[src/rtl/mem_access_unit_if.sv]
// Request/response handshake and data-memory port bundle for mem_access_unit.
// The slave modport is the unit itself; the master modport is the pipeline/memory side.
interface mem_access_unit_if #(
  parameter int ADDR_W = 32,
  parameter int DATA_W = 32
);
  // Pipeline request channel
  logic              req_valid;
  logic              req_ready;
  logic              req_write;
  logic [1:0]        req_size;
  logic              req_signed;
  logic [ADDR_W-1:0] req_addr;
  logic [DATA_W-1:0] req_wdata;

  // Completion channel (no backpressure)
  logic              resp_valid;
  logic [DATA_W-1:0] resp_rdata;
  logic              resp_err;

  // Word-addressed data-memory port
  logic [ADDR_W-1:0] mem_address;
  logic              mem_writeEnable;
  logic [DATA_W-1:0] mem_dataWrite;
  logic [DATA_W-1:0] mem_dataOutput;

  modport slave (
    input  req_valid, req_write, req_size, req_signed, req_addr, req_wdata,
    input  mem_dataOutput,
    output req_ready, resp_valid, resp_rdata, resp_err,
    output mem_address, mem_writeEnable, mem_dataWrite
  );

  modport master (
    output req_valid, req_write, req_size, req_signed, req_addr, req_wdata,
    output mem_dataOutput,
    input  req_ready, resp_valid, resp_rdata, resp_err,
    input  mem_address, mem_writeEnable, mem_dataWrite
  );
endinterface

[src/rtl/mem_access_unit.sv]
// Load/store initiator for the word-addressed data memory.
// Handles byte/halfword/word accesses, sign/zero extension on loads, a two-cycle
// read-modify-write for sub-word stores, and rejects misaligned/out-of-range
// requests without touching memory. One request is outstanding at a time.
module mem_access_unit #(
  parameter int ADDR_W    = 32,
  parameter int DATA_W    = 32,
  parameter int MEM_DEPTH = 1024
) (
  input  logic                 clk,
  input  logic                 rst,
  mem_access_unit_if.slave     bus
);

  typedef enum logic [1:0] {
    IDLE   = 2'd0,
    ACCESS = 2'd1,
    MERGE  = 2'd2,
    RESP   = 2'd3
  } state_e;

  localparam logic [1:0] SZ_BYTE = 2'b00;
  localparam logic [1:0] SZ_HALF = 2'b01;
  localparam logic [1:0] SZ_WORD = 2'b10;

  localparam logic [ADDR_W-1:0] DEPTH_C = ADDR_W'(MEM_DEPTH);

  // Illegal size, misalignment, or word index beyond the attached memory.
  function automatic logic req_is_err(input logic [1:0] size, input logic [ADDR_W-1:0] addr);
    logic [ADDR_W-1:0] idx;
    logic              bad;
    idx = {2'b00, addr[ADDR_W-1:2]};
    case (size)
      SZ_BYTE: bad = 1'b0;
      SZ_HALF: bad = addr[0];
      SZ_WORD: bad = (addr[1:0] != 2'b00);
      default: bad = 1'b1;
    endcase
    req_is_err = bad | (idx >= DEPTH_C);
  endfunction

  // Pick the addressed little-endian lane out of a memory word and extend it.
  function automatic logic [31:0] load_extract(input logic [31:0] word, input logic [1:0] size,
                                               input logic [1:0] lane, input logic sgn);
    logic [7:0]  b;
    logic [15:0] h;
    b = word[{lane, 3'b000} +: 8];
    h = word[{lane[1], 4'b0000} +: 16];
    case (size)
      SZ_BYTE: load_extract = {{24{sgn & b[7]}}, b};
      SZ_HALF: load_extract = {{16{sgn & h[15]}}, h};
      default: load_extract = word;
    endcase
  endfunction

  // Replace the addressed lane of the current memory word with right-aligned store data.
  function automatic logic [31:0] store_merge(input logic [31:0] word, input logic [1:0] size,
                                              input logic [1:0] lane, input logic [31:0] wdata);
    logic [31:0] res;
    res = word;
    case (size)
      SZ_BYTE: res[{lane, 3'b000} +: 8]    = wdata[7:0];
      SZ_HALF: res[{lane[1], 4'b0000} +: 16] = wdata[15:0];
      default: res = wdata;
    endcase
    store_merge = res;
  endfunction

  state_e            state_q, state_d;
  logic              write_q;
  logic [1:0]        size_q;
  logic              signed_q;
  logic [1:0]        lane_q;
  logic [DATA_W-1:0] wdata_q;
  logic [ADDR_W-1:0] mem_address_q;
  logic [DATA_W-1:0] mem_dataWrite_q;
  logic              resp_valid_q;
  logic              resp_err_q;
  logic [DATA_W-1:0] resp_rdata_q;

  logic              accept_s;
  logic              req_err_s;
  logic              subword_store_s;
  logic              mem_we_s;
  logic [DATA_W-1:0] load_data_s;
  logic [DATA_W-1:0] merged_s;

  assign accept_s        = (state_q == IDLE) & bus.req_valid;
  assign req_err_s       = req_is_err(bus.req_size, bus.req_addr);
  assign subword_store_s = write_q & (size_q != SZ_WORD);
  assign load_data_s     = load_extract(bus.mem_dataOutput, size_q, lane_q, signed_q);
  assign merged_s        = store_merge(bus.mem_dataOutput, size_q, lane_q, wdata_q);

  // Next-state decode: errors skip straight to RESP, sub-word stores detour through MERGE.
  always_comb begin
    state_d = state_q;
    case (state_q)
      IDLE: begin
        if (bus.req_valid) begin
          if (req_err_s) begin
            state_d = RESP;
          end else begin
            state_d = ACCESS;
          end
        end else begin
          state_d = IDLE;
        end
      end
      ACCESS: begin
        if (subword_store_s) begin
          state_d = MERGE;
        end else begin
          state_d = RESP;
        end
      end
      MERGE:   state_d = RESP;
      RESP:    state_d = IDLE;
      default: state_d = IDLE;
    endcase
  end

  // Write strobe decoded from the state register so reset kills it in the same cycle.
  always_comb begin
    mem_we_s = 1'b0;
    case (state_q)
      ACCESS:  mem_we_s = write_q & (size_q == SZ_WORD);
      MERGE:   mem_we_s = 1'b1;
      default: mem_we_s = 1'b0;
    endcase
  end

  // State register.
  always_ff @(posedge clk or posedge rst) begin
    if (rst) begin
      state_q <= IDLE;
    end else begin
      state_q <= state_d;
    end
  end

  // Capture request attributes on accept; they stay stable for the whole transaction.
  always_ff @(posedge clk or posedge rst) begin
    if (rst) begin
      write_q  <= 1'b0;
      size_q   <= 2'b00;
      signed_q <= 1'b0;
      lane_q   <= 2'b00;
      wdata_q  <= '0;
    end else if (accept_s) begin
      write_q  <= bus.req_write;
      size_q   <= bus.req_size;
      signed_q <= bus.req_signed;
      lane_q   <= bus.req_addr[1:0];
      wdata_q  <= bus.req_wdata;
    end
  end

  // Memory address and write data: word stores load data at accept, sub-word stores at ACCESS.
  always_ff @(posedge clk or posedge rst) begin
    if (rst) begin
      mem_address_q   <= '0;
      mem_dataWrite_q <= '0;
    end else if (accept_s && !req_err_s) begin
      mem_address_q <= {2'b00, bus.req_addr[ADDR_W-1:2]};
      if (bus.req_write && (bus.req_size == SZ_WORD)) begin
        mem_dataWrite_q <= bus.req_wdata;
      end
    end else if ((state_q == ACCESS) && subword_store_s) begin
      mem_dataWrite_q <= merged_s;
    end
  end

  // Response registers: pulse valid in RESP, update err/rdata only on entry to RESP.
  always_ff @(posedge clk or posedge rst) begin
    if (rst) begin
      resp_valid_q <= 1'b0;
      resp_err_q   <= 1'b0;
      resp_rdata_q <= '0;
    end else begin
      resp_valid_q <= (state_d == RESP);
      if (state_d == RESP) begin
        case (state_q)
          IDLE: begin
            resp_err_q   <= 1'b1;
            resp_rdata_q <= '0;
          end
          ACCESS: begin
            resp_err_q   <= 1'b0;
            resp_rdata_q <= write_q ? '0 : load_data_s;
          end
          default: begin
            resp_err_q   <= 1'b0;
            resp_rdata_q <= '0;
          end
        endcase
      end
    end
  end

  assign bus.req_ready       = (state_q == IDLE);
  assign bus.resp_valid      = resp_valid_q;
  assign bus.resp_err        = resp_err_q;
  assign bus.resp_rdata      = resp_rdata_q;
  assign bus.mem_address     = mem_address_q;
  assign bus.mem_writeEnable = mem_we_s;
  assign bus.mem_dataWrite   = mem_dataWrite_q;

endmodule

[src/flat_wrapper.sv]
// flat-port wrapper written by rule: the top's interface ports become plain ports
module mem_access_unit_flat 
#(
  parameter int ADDR_W    = 32,
  parameter int DATA_W    = 32,
  parameter int MEM_DEPTH = 1024
)
  (clk, rst, bus_req_valid, bus_req_write, bus_req_size, bus_req_signed, bus_req_addr, bus_req_wdata, bus_mem_dataOutput, bus_req_ready, bus_resp_valid, bus_resp_rdata, bus_resp_err, bus_mem_address, bus_mem_writeEnable, bus_mem_dataWrite);
  mem_access_unit_if #(.ADDR_W(ADDR_W), .DATA_W(DATA_W)) bus_i ();
  input  logic clk;
  input  logic rst;
  input wire logic [$bits(bus_i.req_valid)-1:0] bus_req_valid;
  input wire logic [$bits(bus_i.req_write)-1:0] bus_req_write;
  input wire logic [$bits(bus_i.req_size)-1:0] bus_req_size;
  input wire logic [$bits(bus_i.req_signed)-1:0] bus_req_signed;
  input wire logic [$bits(bus_i.req_addr)-1:0] bus_req_addr;
  input wire logic [$bits(bus_i.req_wdata)-1:0] bus_req_wdata;
  input wire logic [$bits(bus_i.mem_dataOutput)-1:0] bus_mem_dataOutput;
  output wire logic [$bits(bus_i.req_ready)-1:0] bus_req_ready;
  output wire logic [$bits(bus_i.resp_valid)-1:0] bus_resp_valid;
  output wire logic [$bits(bus_i.resp_rdata)-1:0] bus_resp_rdata;
  output wire logic [$bits(bus_i.resp_err)-1:0] bus_resp_err;
  output wire logic [$bits(bus_i.mem_address)-1:0] bus_mem_address;
  output wire logic [$bits(bus_i.mem_writeEnable)-1:0] bus_mem_writeEnable;
  output wire logic [$bits(bus_i.mem_dataWrite)-1:0] bus_mem_dataWrite;
  assign bus_i.req_valid = bus_req_valid;
  assign bus_i.req_write = bus_req_write;
  assign bus_i.req_size = bus_req_size;
  assign bus_i.req_signed = bus_req_signed;
  assign bus_i.req_addr = bus_req_addr;
  assign bus_i.req_wdata = bus_req_wdata;
  assign bus_i.mem_dataOutput = bus_mem_dataOutput;
  assign bus_req_ready = bus_i.req_ready;
  assign bus_resp_valid = bus_i.resp_valid;
  assign bus_resp_rdata = bus_i.resp_rdata;
  assign bus_resp_err = bus_i.resp_err;
  assign bus_mem_address = bus_i.mem_address;
  assign bus_mem_writeEnable = bus_i.mem_writeEnable;
  assign bus_mem_dataWrite = bus_i.mem_dataWrite;
  mem_access_unit #(.ADDR_W(ADDR_W), .DATA_W(DATA_W), .MEM_DEPTH(MEM_DEPTH)) u_core (.clk(clk), .rst(rst), .bus(bus_i));
endmodule
[config.mk]
export PLATFORM = ihp-sg13g2
export DESIGN_NAME = mem_access_unit_flat
export DESIGN_NICKNAME = d
export VERILOG_FILES = /design/src/rtl/mem_access_unit_if.sv /design/src/rtl/mem_access_unit.sv /design/src/flat_wrapper.sv
export SDC_FILE = /design/constraint.sdc
export NUM_CORES = 1
export LEC_CHECK = 0
export BUFFER_PORTS_ARGS = -buffer_cell sg13g2_buf_2
export CORE_UTILIZATION = 50
export DETAILED_ROUTE_END_ITERATION = 7
export GPL_TIMING_DRIVEN = 0
export PLACE_DENSITY = 0.85
export RECOVER_POWER = 25
export SETUP_SLACK_MARGIN = 0.3
export SLEW_MARGIN = 5
export SYNTH_ARGS = -nofsm -noshare
export SYNTH_HDL_FRONTEND = slang
export SYNTH_SLANG_ARGS = --single-unit
[constraint.sdc]
create_clock -name clk -period 3.9 [get_ports clk]
set_clock_uncertainty 0.05 [all_clocks]
set_input_delay 0.39 -clock clk [delete_from_list [all_inputs] [get_ports clk]]
set_output_delay 0.39 -clock clk [all_outputs]
set_load 0.01 [all_outputs]
### Word-level counts from Yosys, hierarchy flattened

Index checks and enable logic that the tools add are counted.

* reduce and logical (&&, ||, !) cells: 10
* eq/ne operators: 10
* $add $sub $neg: 2
* multiplexer cells: 16
* order comparisons: 1
* bitwise logic cells: 6
* shift-type cells: 6

Operator list (number)
* two-way mux 32 bit: 5
* one-hot mux 32 bit (2 select lines): 2
* bitwise mux 32 bit: 2
* variable shift 16 x 7 -> 32 bit, first input constant: 1
* variable shift 8 x 7 -> 32 bit, first input constant: 1
* variable part select 16 x 7 -> 32 bit: 1
* variable part select 32 x 6 -> 16 bit: 1
* variable part select 32 x 6 -> 8 bit: 1
* variable part select 8 x 7 -> 32 bit: 1
* greater-or-equal comparator 30 x 11 -> 1 bit, second input constant: 1
* negation 5 -> 7 bit: 2
* == test 2 bit, second input constant: 5
* one-hot mux 2 bit (4 select lines): 1
* == test 2 x 1 -> 1 bit, second input constant: 3
* logical NOT 2 bit: 3
* AND 1 bit: 5
* two-way mux 2 bit: 2
* != test 2 bit, second input constant: 2
* nonzero test 2 bit: 2
* logical AND 1 bit: 3
* one-hot mux 1 bit (3 select lines): 1
* two-way mux 1 bit: 2
* one-hot mux 1 bit (2 select lines): 1
* AND reduction 2 bit: 1
* 2 further kinds: 2

* register bits after elaboration: 136
* word-level logic and storage cells: 62
* input port bits: 103

### Longest topological paths before layout

Gate-level depths: netlist (run 1).

* depth after elaboration: 7
* mapped depth: 10
* mapped depth without buffers: 6

### Least setup slack after synthesis (run 1)

OpenSTA, ideal clock, no wires.

* path kind: in2reg
* start point: input bus_req_addr[20]
* end point: register u_core.mem_dataWrite_q[10] (netlist: u_core.bus.mem_dataWrite[10])
* path buffers: 3
* arrival time: 1.347 ns
* data required time: 3.728 ns
* setup time: 0.122 ns
* setup slack: 2.382 ns
* stages on the path: 8
* cells stage by stage: nor4_1 -> nand2_1 -> nor4_2 -> buf_8 -> a21o_1 -> buf_8 -> buf_8 -> mux2_1

* word-level cells in the longest chain between the ends: 6
* elaborated cells between the ends (all ways): 8
* classes of those cells: order compare: 1; eq/ne: 1; mux: 1; bitwise: 1; reduce/logical: 4

Ends and longest elaborated chain
* start, declared: RTL line flat_wrapper.sv:16 `input wire logic [$bits(bus_i.req_addr)-1:0] bus_req_addr;`
* greater-or-equal comparator 30 x 11 -> 1 bit (*): RTL line mem_access_unit.sv:39 `req_is_err = bad | (idx >= DEPTH_C);`
* bitwise OR 1 bit (*): RTL line mem_access_unit.sv:39
* logical NOT 1 bit (*): RTL line mem_access_unit.sv:163 `end else if (accept_s && !req_err_s) begin`
* logical AND 1 bit (*): RTL line mem_access_unit.sv:163
* != test 2 bit (no source line) / nonzero test 2 bit (equally long branches)
* AND reduction 2 bit (no source line)
* end signal, assigned: RTL line mem_access_unit.sv:166 `mem_dataWrite_q <= bus.req_wdata;`
* end signal, assigned: RTL line mem_access_unit.sv:169 `mem_dataWrite_q <= merged_s;`
* end, declared: RTL line mem_access_unit.sv:76 `logic [DATA_W-1:0] mem_dataWrite_q;`

Every way passes the cells marked *; elsewhere a longest branch is shown, timed or not.
A chain may end at the register's enable or synchronous reset.

### Worst setup path in the final report (run 1)

* start point: register u_core.size_q[1]
* end point: output bus_mem_writeEnable

* word-level cells in the longest chain between the ends: 3

Ends and longest elaborated chain
* start, declared: RTL line mem_access_unit.sv:71 `logic [1:0] size_q;`
* start signal, assigned: RTL line mem_access_unit.sv:151 `size_q <= bus.req_size;`
* == test 2 bit: RTL line mem_access_unit.sv:126 `ACCESS: mem_we_s = write_q & (size_q == SZ_WORD);`
* AND 1 bit: RTL line mem_access_unit.sv:126
* one-hot mux 1 bit (2 select lines): RTL line mem_access_unit.sv:125 `case (state_q)`
* end, declared: RTL line flat_wrapper.sv:24 `output wire logic [$bits(bus_i.mem_writeEnable)-1:0] bus_mem_writeEnable;`

Every way passes these cells.

==> out/results.ini, run 1 <==
[drt]
drtAntennaViolNets = 0
wl_metal3_um = 15140
dr.pass1.iters = 5
drcViolationCount = 0
wl_metal2_um = 15570
wl_metal4_um = 1515
wl_um = 32240
vias = 6148
via_per_inst = 6.299
wl_per_cell_um = 33.03
drtIter0Drc = 379

[synthesis]
ys_warn_count = 1
ys.flop_type = dfrbpq_1
synthCells = 647
yosysMostFrequentCell = dfrbpq_1
ys_ff_latch = 136
avgSynthCellArea_um2 = 19.59
synth_commonest_cells = dfrbpq_1 (136), mux2_1 (112), a21o_1 (52), a21oi_1 (52), nor2b_1 (42)
synth_largest_area_cell = dfrbpq_1
ys_seq_area_frac = 0.5256
syn-cell-area_um2 = 12680
yosysTopAreaCellShare = 0.5256
synthTopCellsByArea = dfrbpq_1 (53%), mux2_1 (16%), a21o_1 (5.2%), a21oi_1 (3.7%), nor2b_1 (3.0%)
synth.distinct_cells = 29

[clock_network]
clk_pin_slew_ns = 0.03
post_cts.repair.setup_buffers = 0
clkSinkCount = 136
cts_max_level = 5
holdBufCountCts = 0
cts_tree = done
cts_buffer_depth = 3
numCtsBuffers = 49
root_buffer = buf_8
cts_resized = 0
clk-insertion-delay-late_ns = 0.38

[timing]
hold_viol = 0
setup_viol = 0
rsz0062_at_grt = no
fin_tns_setup_ns = 0
fmax_ghz = 0.4207
drv_slew = 0
max_slew.worst_pin.slew_ns = 0.3053
post-route-min-period_ns = 2.377
drv_fanout = 1
max_slew_margin = 0.8782
fin_crit_sh = 0.6094

[setup_path]
path_max_fanout = 8
cp-startpoint = u_core.size_q[1]
r2r-start = u_core.lane_q[1]
critPathKind = flop to primary output
worst_path_max_delay_cell = buf_1
cp-end-kind = primary output
path_cells = buf_1, buf_2, buf_1, buf_2, buf_1, buf_1, buf_1, nand4_1, o21ai_1, buf_2
critPathTopFamily = buffers and inverters
cp_common_cell = buf_1
crit_buf_inv = 8
max_stage_delay_ns = 0.20
crit_required_ns = 3.46
crit_arrival_ns = 1.94
setup.worst_path.start_class = flop

[die]
rows = 41
die_area_um2 = 37730
die_w_um = 194.2
io_pins = 203
start_util = 0.5148
coreArea_um2 = 24620
tap_cells = 0
dieHeight_um = 194.2

[pwr]
p_leak_nw = 640.2
powerDensity_nw_per_um2 = 395.5
p_int_mw = 4.795
switchingPower_mw = 1.750
p_comb_frac = 0.308
pwr-share-seq = 0.427
ir_drop_mv = 7.783
clock_power_share = 0.265
switching_share = 0.2674

[flow_run]
maxCapViolCount = 0

[placed_design]
numPortBuffers = 200
gp_congestion = 0.5622
post_dp_cell_area_um2 = 15010
dp_hpwl_um = 25670

[min_path]
holdCritPathClass = input port to flop
hp-start = bus_req_wdata[17]

[layout]
final_nets = 1073
syn2layout_area_growth_pct = 30.56
drive_gt1_frac = 0.2848
utilization = 0.6722
n_antenna_cell = 0
finalInstanceArea_um2 = 16550

[grt]
grt_start_max_net_pins = 17
grt_usage = 0.1136
antenna_found_initial = 0
overflow = 0
grt_pass1_vias = 6463
grt_first_pass_wirelength_um = 47430

[outcome]
outcome = finished with violations
violations = fanout limit

## worst paths after layout
check	to	slack [ns]	depth (start not counted)
min in group asynchronous	u_core.bus.resp_rdata[19]	0.34	3
max in group asynchronous	u_core.bus.mem_address[15]	2.75	6
hold reg to reg	u_core.bus.mem_address[19]	0.22	1
hold / removal	u_core.wdata_q[17]	0.16	3
setup / recovery	bus_mem_writeEnable	1.52	10
setup reg to reg	u_core.bus.resp_rdata[6]	2.04	11
## flip-flops by register name (all words and copies together) (netlist names), 2 cells and up
register                  cells
u_core.bus.mem_dataWrite     32
u_core.bus.mem_address       30
u_core.lane_q                 2
u_core.wdata_q               32
u_core.size_q                 2
u_core.state_q                2
u_core.bus.resp_rdata        32
## tightest hold or removal path, delay by kind of cell
family	cells	cell delay [ns]
buf+inv	2	0.10
compound gates	1	0.06
## cells in the final DEF (no fill, tap or decap), types with 2 or more instances in the layout
cell type and count:
or2_1 3, buf_1 105, a21o_1 52, nor2b_1 42, buf_8 39, buf_16 16
tielo 2, a22oi_1 24, mux2_1 112, buf_4 2, nand4_1 9, buf_2 219
and3_1 8, inv_1 25, nor2_1 4, and2_1 12, mux4_1 2, nor4_1 5
o21ai_1 34, nand2b_1 4, a221oi_1 17, nand2_1 38, a21oi_1 52, dfrbpq_1 136
nand3_1 10
## per-layer routing
metal	share of wire	vias up	GRT usage
Metal4	0.047	4	0.002601
Metal5	0.00037	-	0
Metal2	0.48	2800	0.2701
Metal1	-	3093	-
Metal3	0.47	251	0.1896
## kinds of logic (layout without fill, tap and decap cells)
| kind of cell | after synthesis | in the layout | share of synthesized area |
|---|---|---|---|
| AO/OA/AOI/OAI | 179 | 179 | 0.1537 |
| AND/OR/NAND/NOR | 139 | 139 | 0.09948 |
| flip-flops | 136 | 136 | 0.5256 |
| multiplexers | 114 | 114 | 0.1663 |
| buffers and inverters | 78 | 406 | 0.05439 |
| other | 1 | 2 | 0.0005725 |
## power groups by stage
stage,clock network (mW),logic (mW),registers (mW)
after global placement,0,1.86,2.81
after floorplan,0,1.24,2.81
after CTS,1.74,2.01,2.79
after global routing,1.82,2.19,2.84
after detailed placement,0,1.99,2.81
final,1.73,2.02,2.80
## layout make-up
| type | instances | area (um2) |
|---|---|---|
| Clock buffer | 49 | 1504 |
| Buffer | 61 | 589.7 |
| Clock inverter | 8 | 43.55 |
| Inverter | 17 | 92.53 |
| Sequential cell | 136 | 6662 |
| Multi-Input combinational cell | 432 | 5314 |
| Tie cell | 2 | 14.52 |
| Timing Repair Buffer | 271 | 2330 |
| Fill cell | 1134 | 8072 |
## metrics by stage
stage	total power [mW]	hold slack, ns	std cells	setup slack [ns]
after floorplan	4.053	0.2116	648	0.9297
after global placement	4.670	0.2153	848	0.07327
after detailed placement	4.795	0.2155	919	1.916
after CTS	6.544	0.1411	976	1.537
after global routing	6.842	0.09732	976	1.391
final	6.546	0.1613	976	1.523
Power figures use the tool's default switching activity.
==> run 2, diff against run 1 <==
clock period = 2.3 ns   (was 3.9 ns; I/O delays follow)
==> out/results.ini, run 2 (synthesis results as in run 1) <==
[outcome]
outcome = finished with violations
violations = fanout limit

[layout]
layout_common_cells = buf_2 (226), dfrbpq_1 (136), mux2_1 (112)
drive_gt1_frac = 0.2890  ; +0.004164
multi_input_area_um2 = 5318  ; about the same
n_antenna_cell = 0  ; unchanged
final_nets = 1097  ; +2.2%
seq_area_um2 = 6662  ; unchanged
finalInstanceArea_um2 = 16980  ; +2.6%
utilization = 0.6894  ; +0.01724
final_common_cell = buf_2
syn2layout_area_growth_pct = 33.91
fillers = 1131  ; -0.26%

[clock_network]
cts_max_level = 5  ; unchanged
clk_pin_slew_ns = 0.03  ; about the same
numCtsBuffers = 49  ; unchanged
clkSinkCount = 136  ; unchanged
root_buffer = buf_8
cts_buffer_depth = 3  ; unchanged
cts_tree = done
post_cts.repair.setup_buffers = 0  ; unchanged
clk-insertion-delay-late_ns = 0.37  ; about the same

[flow_run]
maxCapViolCount = 0  ; unchanged

[die]
rows = 41  ; unchanged
tap_cells = 0  ; unchanged
dieHeight_um = 194.2  ; unchanged
io_pins = 203  ; unchanged
coreArea_um2 = 24620  ; unchanged
die_w_um = 194.2  ; unchanged
die_area_um2 = 37730  ; unchanged
start_util = 0.5148  ; unchanged

[timing]
drv_fanout = 1  ; unchanged
rsz0062_at_grt = yes
post-route-min-period_ns = 1.909
hold_ws_ns = 0.01148  ; -0.1498 ns
fin_tns_setup_ns = 0  ; unchanged
drv_slew = 0  ; unchanged
max_slew.worst_pin.slew_ns = 0.3003  ; -0.005056 ns
fmax_ghz = 0.5239
hold_viol = 0  ; unchanged
setup_viol = 0  ; unchanged
max_slew_margin = 0.8802  ; +0.002016
fin_crit_sh = 0.8299

[placed_design]
gp_congestion = 0.5540  ; -1.5%
dp_hpwl_um = 26270  ; +2.3%
numPortBuffers = 200  ; unchanged
post_dp_cell_area_um2 = 15020  ; about the same

[pwr]
ir_drop_mv = 16.57  ; +110%
switchingPower_mw = 3.030  ; +73%
p_comb_frac = 0.313  ; +0.005
switching_share = 0.2704  ; +0.003014
p_leak_nw = 619.2  ; -3.3%
pwr-share-seq = 0.425  ; -0.002
clock_power_share = 0.262  ; -0.003
powerDensity_nw_per_um2 = 660.0  ; +67%
p_int_mw = 8.174  ; +70%

[drt]
vias = 6320  ; +2.8%
via_per_inst = 6.320  ; +0.33%
drtIter0Drc = 469  ; +24%
dr.pass1.iters = 4  ; -1
drtAntennaViolNets = 0  ; unchanged
wl_per_cell_um = 33.65  ; +1.9%
wl_um = 33650  ; +4.4%
drcViolationCount = 0  ; unchanged

[setup_path]
critPathKind = flop to primary output
max_stage_delay_ns = 0.17  ; -0.03 ns
path_cells = buf_2, buf_2, buf_2, buf_2, buf_4, buf_2, buf_4, nand4_1, o21ai_1, buf_2
crit_buf_inv = 8  ; unchanged
cp_common_cell = buf_2
setup.worst_path.start_class = flop
worst_path_max_delay_cell = dfrbpq_1
path_max_fanout = 8  ; unchanged
crit_arrival_ns = 1.63  ; -0.31 ns
crit_required_ns = 2.02  ; -1.44 ns
critPathTopFamily = buffers and inverters
cp-end-kind = primary output

[min_path]
holdCritPathClass = input port to flop

[grt]
antenna_found_initial = 0  ; unchanged
overflow = 0  ; unchanged
grt_pass1_vias = 6659  ; +3.0%
grt_first_pass_wirelength_um = 49380  ; +4.1%
grt_start_max_net_pins = 17  ; unchanged
grt_usage = 0.1179  ; +0.004262

run 2: what timing repair did:
| item | in CTS | in global routing |
|---|---|---|
| resized for setup | 4 | 4 |
| gates cloned | 0 | 0 |
| hold buffers | 20 | 4 |
| endpoints found under the hold margin | 20 | 4 |
| endpoints found under the setup margin | 1 | 4 |
run 2: worst paths after layout:
path | startpoint | to | slack [ns] | cells past startpoint
max | u_core.size_q[1] | bus_mem_writeEnable | 0.39 | 10
min | bus_req_wdata[22] | u_core.wdata_q[22] | 0.01 | 3
max reg2reg | u_core.lane_q[1] | u_core.bus.resp_rdata[5] | 0.41 | 11
min reg2reg | u_core.bus.mem_address[29] | u_core.bus.mem_address[29] | 0.22 | 1
max in group asynchronous | rst | u_core.bus.mem_address[19] | 1.21 | 6
min in group asynchronous | rst | u_core.wdata_q[27] | 0.24 | 3
run 2: area by class of cell:
class,count,share of cell area
repair buffers,295,0.1614
inverters,17,0.005558
flip-flops and latches,136,0.3925
tie cells,2,0.0008551
plain buffers,61,0.03527
multi-input cells,432,0.3133
clock inverters,8,0.002565
clock buffers,49,0.08861
run 2: stage by stage:
step	instances	total power, mW	setup slack, ns
final	1000	11.20	0.3911
after global routing	1000	11.70	0.2978
after CTS	996	11.17	0.3022
after detailed placement	919	8.154	0.3254
after global placement	848	7.895	0.1748
after floorplan	648	6.856	0.6247
run 2: worst min-delay path: cells and delay by family:
family,cells,cell delay (ns)
buffers and inverters,2,0.10
AO/OA/AOI/OAI,1,0.06
run 2: power groups by stage:
stage | registers, mW | logic, mW | clock network (mW)
floorplan | 4.75 | 2.10 | 0
global placement | 4.74 | 3.15 | 0
detailed placement | 4.77 | 3.39 | 0
CTS | 4.75 | 3.47 | 2.96
global route | 4.82 | 3.79 | 3.08
finish | 4.76 | 3.51 | 2.94
run 2: layer usage:
metal,global-route usage,up-vias,wire (um)
Metal4,0.007684,14,2109
Metal3,0.1898,295,15240
Metal1,-,3132,-
Metal5,0,-,88
Metal2,0.2840,2879,16210
==> run 3, diff against run 2 <==
ABC_AREA = 1   (was not set)
PLACE_DENSITY = 0.84   (was 0.85)
clock period = 1.76 ns   (was 2.3 ns; I/O delays follow)
==> out/results.ini, run 3 <==
[timing]
post-route-min-period_ns = 1.545
worst_slack_ns = 0.2154  ; -0.1757 ns
max_slew.worst_pin.slew_ns = 0.4519  ; +0.1516 ns
fin_crit_sh = 0.8776
setup_viol = 0  ; unchanged
fin_tns_setup_ns = 0  ; unchanged
fmax_ghz = 0.6474
rsz0062_at_grt = yes
max_slew_margin = 0.8198  ; -0.06046
drv_slew = 0  ; unchanged
hold_viol = 0  ; unchanged
drv_fanout = 1  ; unchanged

[pwr]
switchingPower_mw = 4.399  ; +45%
p_comb_frac = 0.330  ; +0.017
p_leak_nw = 672.3  ; +8.6%
switching_share = 0.2930  ; +0.02254
p_int_mw = 10.62  ; +30%
clock_power_share = 0.259  ; -0.003
pwr-share-seq = 0.411  ; -0.014
powerDensity_nw_per_um2 = 807.5  ; +22%
ir_drop_mv = 16.81  ; +1.5%

[clock_network]
clkSinkCount = 136  ; unchanged
cts_buffer_depth = 3  ; unchanged
cts_max_level = 5  ; unchanged
clk-insertion-delay-late_ns = 0.38  ; about the same
numCtsBuffers = 49  ; unchanged
cts_tree = done
clk_pin_slew_ns = 0.02  ; about the same
root_buffer = buf_8

[die]
start_util = 0.5077  ; -0.007107
tap_cells = 0  ; unchanged
rows = 43  ; +4.9%
coreArea_um2 = 26600  ; +8.0%
die_w_um = 199.4  ; +2.6%
dieHeight_um = 199.4  ; +2.6%
io_pins = 203  ; unchanged
die_area_um2 = 39750  ; +5.4%

[flow_run]
maxCapViolCount = 0  ; unchanged

[setup_path]
setup.worst_path.start_class = flop
r2r_setup_slack_ns = 0.22  ; -0.19 ns
crit_required_ns = 1.95  ; -0.07 ns
path_max_fanout = 8  ; unchanged
crit_arrival_ns = 1.74  ; +0.11 ns
cp-end-kind = flop
critPathKind = flop to flop

[layout]
fillers = 1197  ; +5.8%
finalInstanceArea_um2 = 18600  ; +9.5%
drive_gt1_frac = 0.2888  ; about the same
final_nets = 1399  ; +28%
utilization = 0.6990  ; +0.009559
final_common_cell = nand2_1
n_antenna_cell = 0  ; unchanged
syn2layout_area_growth_pct = 37.66
layout_common_cells = nand2_1 (309), buf_2 (224), dfrbpq_1 (133)

[synthesis]
ys_warn_count = 1  ; unchanged
synth_largest_area_cell = dfrbpq_1
synthTopCellsByArea = dfrbpq_1 (49%), nand2_1 (17%), mux2_1 (4.7%), nand3_1 (4.4%), a21oi_1 (2.6%)
yosysMostFrequentCell = nand2_1
syn-cell-area_um2 = 13510  ; +6.6%
ys.flop_type = dfrbpq_1
yosysTopAreaCellShare = 0.4932  ; -0.03234
synth_commonest_cells = nand2_1 (318), dfrbpq_1 (136), nand3_1 (66)
ys_ff_latch = 136  ; unchanged
ys_seq_area_frac = 0.4932  ; -0.03234
synthCells = 906  ; +40%
avgSynthCellArea_um2 = 14.91  ; -24%
synth.distinct_cells = 26  ; -10%

[drt]
wl_per_cell_um = 29.36  ; -13%
dr.pass1.iters = 4  ; unchanged
wl_metal4_um = 2748  ; +30%
wl_metal2_um = 19220  ; +19%
drcViolationCount = 0  ; unchanged
wl_metal3_um = 16170  ; +6.1%
wl_um = 38220  ; +14%
drtAntennaViolNets = 0  ; unchanged
vias = 7820  ; +24%
drtIter0Drc = 649  ; +38%
via_per_inst = 6.006  ; -5.0%

[grt]
grt_pass1_vias = 7725  ; +16%
grt_start_max_net_pins = 17  ; unchanged
antenna_found_initial = 0  ; unchanged
overflow = 0  ; unchanged
grt_first_pass_wirelength_um = 55640  ; +13%
grt_usage = 0.1245  ; +0.006619

[placed_design]
gp_congestion = 0.5359  ; -3.3%
dp_hpwl_um = 27960  ; +6.5%
numPortBuffers = 200  ; unchanged
post_dp_cell_area_um2 = 15850  ; +5.6%
pre_cts_ws_ns = -0.06279  ; -0.3882 ns

[min_path]
holdCritPathClass = input port to flop

[outcome]
outcome = finished with violations
violations = fanout limit

==> run 3: kinds of logic (layout without fill, tap and decap cells) <==
family | count (synthesis) | count (layout) | synth area share
AND/OR/NAND/NOR | 504 | 504 | 0.2951
flip-flops | 136 | 136 | 0.4932
buffers and inverters | 123 | 518 | 0.08677
AO/OA/AOI/OAI | 107 | 107 | 0.07731
multiplexers | 35 | 35 | 0.04701
other | 1 | 2 | 0.0005373
==> run 3: critical path: stages, from the launching register on <==
cell	delay [ns]
dfrbpq_2	0.19
nor2_1	0.08
nand2_1	0.06
buf_1	0.15
buf_8	0.13
inv_4	0.06
buf_1	0.13
buf_1	0.21
nand3_1	0.17
nand2_1	0.08
nand2_1	0.05
nand2_1	0.04
==> run 3: area by class of cell <==
type | instances | area, um2 | share of cell area
sequential | 136 | 6668 | 0.3586
tie | 2 | 14.52 | 0.0007806
inverter | 68 | 404.6 | 0.02176
buffer | 55 | 791.1 | 0.04254
timing repair buffer | 338 | 3475 | 0.1868
clock inverter | 8 | 43.55 | 0.002342
multi-input combinational | 646 | 5695 | 0.3063
clock buffer | 49 | 1504 | 0.08089
==> run 3: path summary, 6_finish.rpt <==
| check | startpoint | to | cells past startpoint |
|---|---|---|---|
| hold / removal | bus_mem_dataOutput[3] | u_core.bus.resp_rdata[3] | 5 |
| min in group asynchronous | rst | u_core.wdata_q[31] | 4 |
| setup / recovery | u_core.state_q[1] | u_core.bus.mem_dataWrite[20] | 11 |
| setup reg to reg | u_core.state_q[1] | u_core.bus.mem_dataWrite[20] | 11 |
| max in group asynchronous | rst | u_core.bus.mem_address[0] | 7 |
| hold reg to reg | u_core.bus.mem_address[23] | u_core.bus.mem_address[23] | 1 |
==> run 3: through the flow <==
| stage | cells | power (mW) | hold WS (ns) |
|---|---|---|---|
| after floorplan | 907 | 8.882 | 0.2294 |
| after global placement | 1107 | 10.27 | 0.2150 |
| after detailed placement | 1178 | 10.54 | 0.2159 |
| after CTS | 1287 | 14.60 | 0.02043 |
| after global routing | 1302 | 15.68 | 0.04948 |
| final | 1302 | 15.02 | 0.04971 |
==> run 3: layer usage <==
layer	vias up	track usage	share of wire
Metal1	3789	-	-
Metal2	3604	0.3111	0.50
Metal3	416	0.1905	0.42
Metal4	11	0.009708	0.072
Metal5	-	0	0.0022
==> run 3: repair_timing <==
item / in CTS / in global routing
setup buffers: 4 / 15
resized for setup: 25 / 50
pin swaps: 6 / 20
hold buffers: 48 / 0
endpoints found under the hold margin: 48 / 0
endpoints found under the setup margin: 83 / 78
==> run 3: power by group through the flow <==
stage	clock, mW	sequential [mW]	combinational (mW)
after floorplan	0	6.17	2.71
after global placement	0	6.15	4.12
after detailed placement	0	6.17	4.37
after CTS	3.86	6.15	4.59
after global routing	4.04	6.25	5.40
final	3.89	6.18	4.95
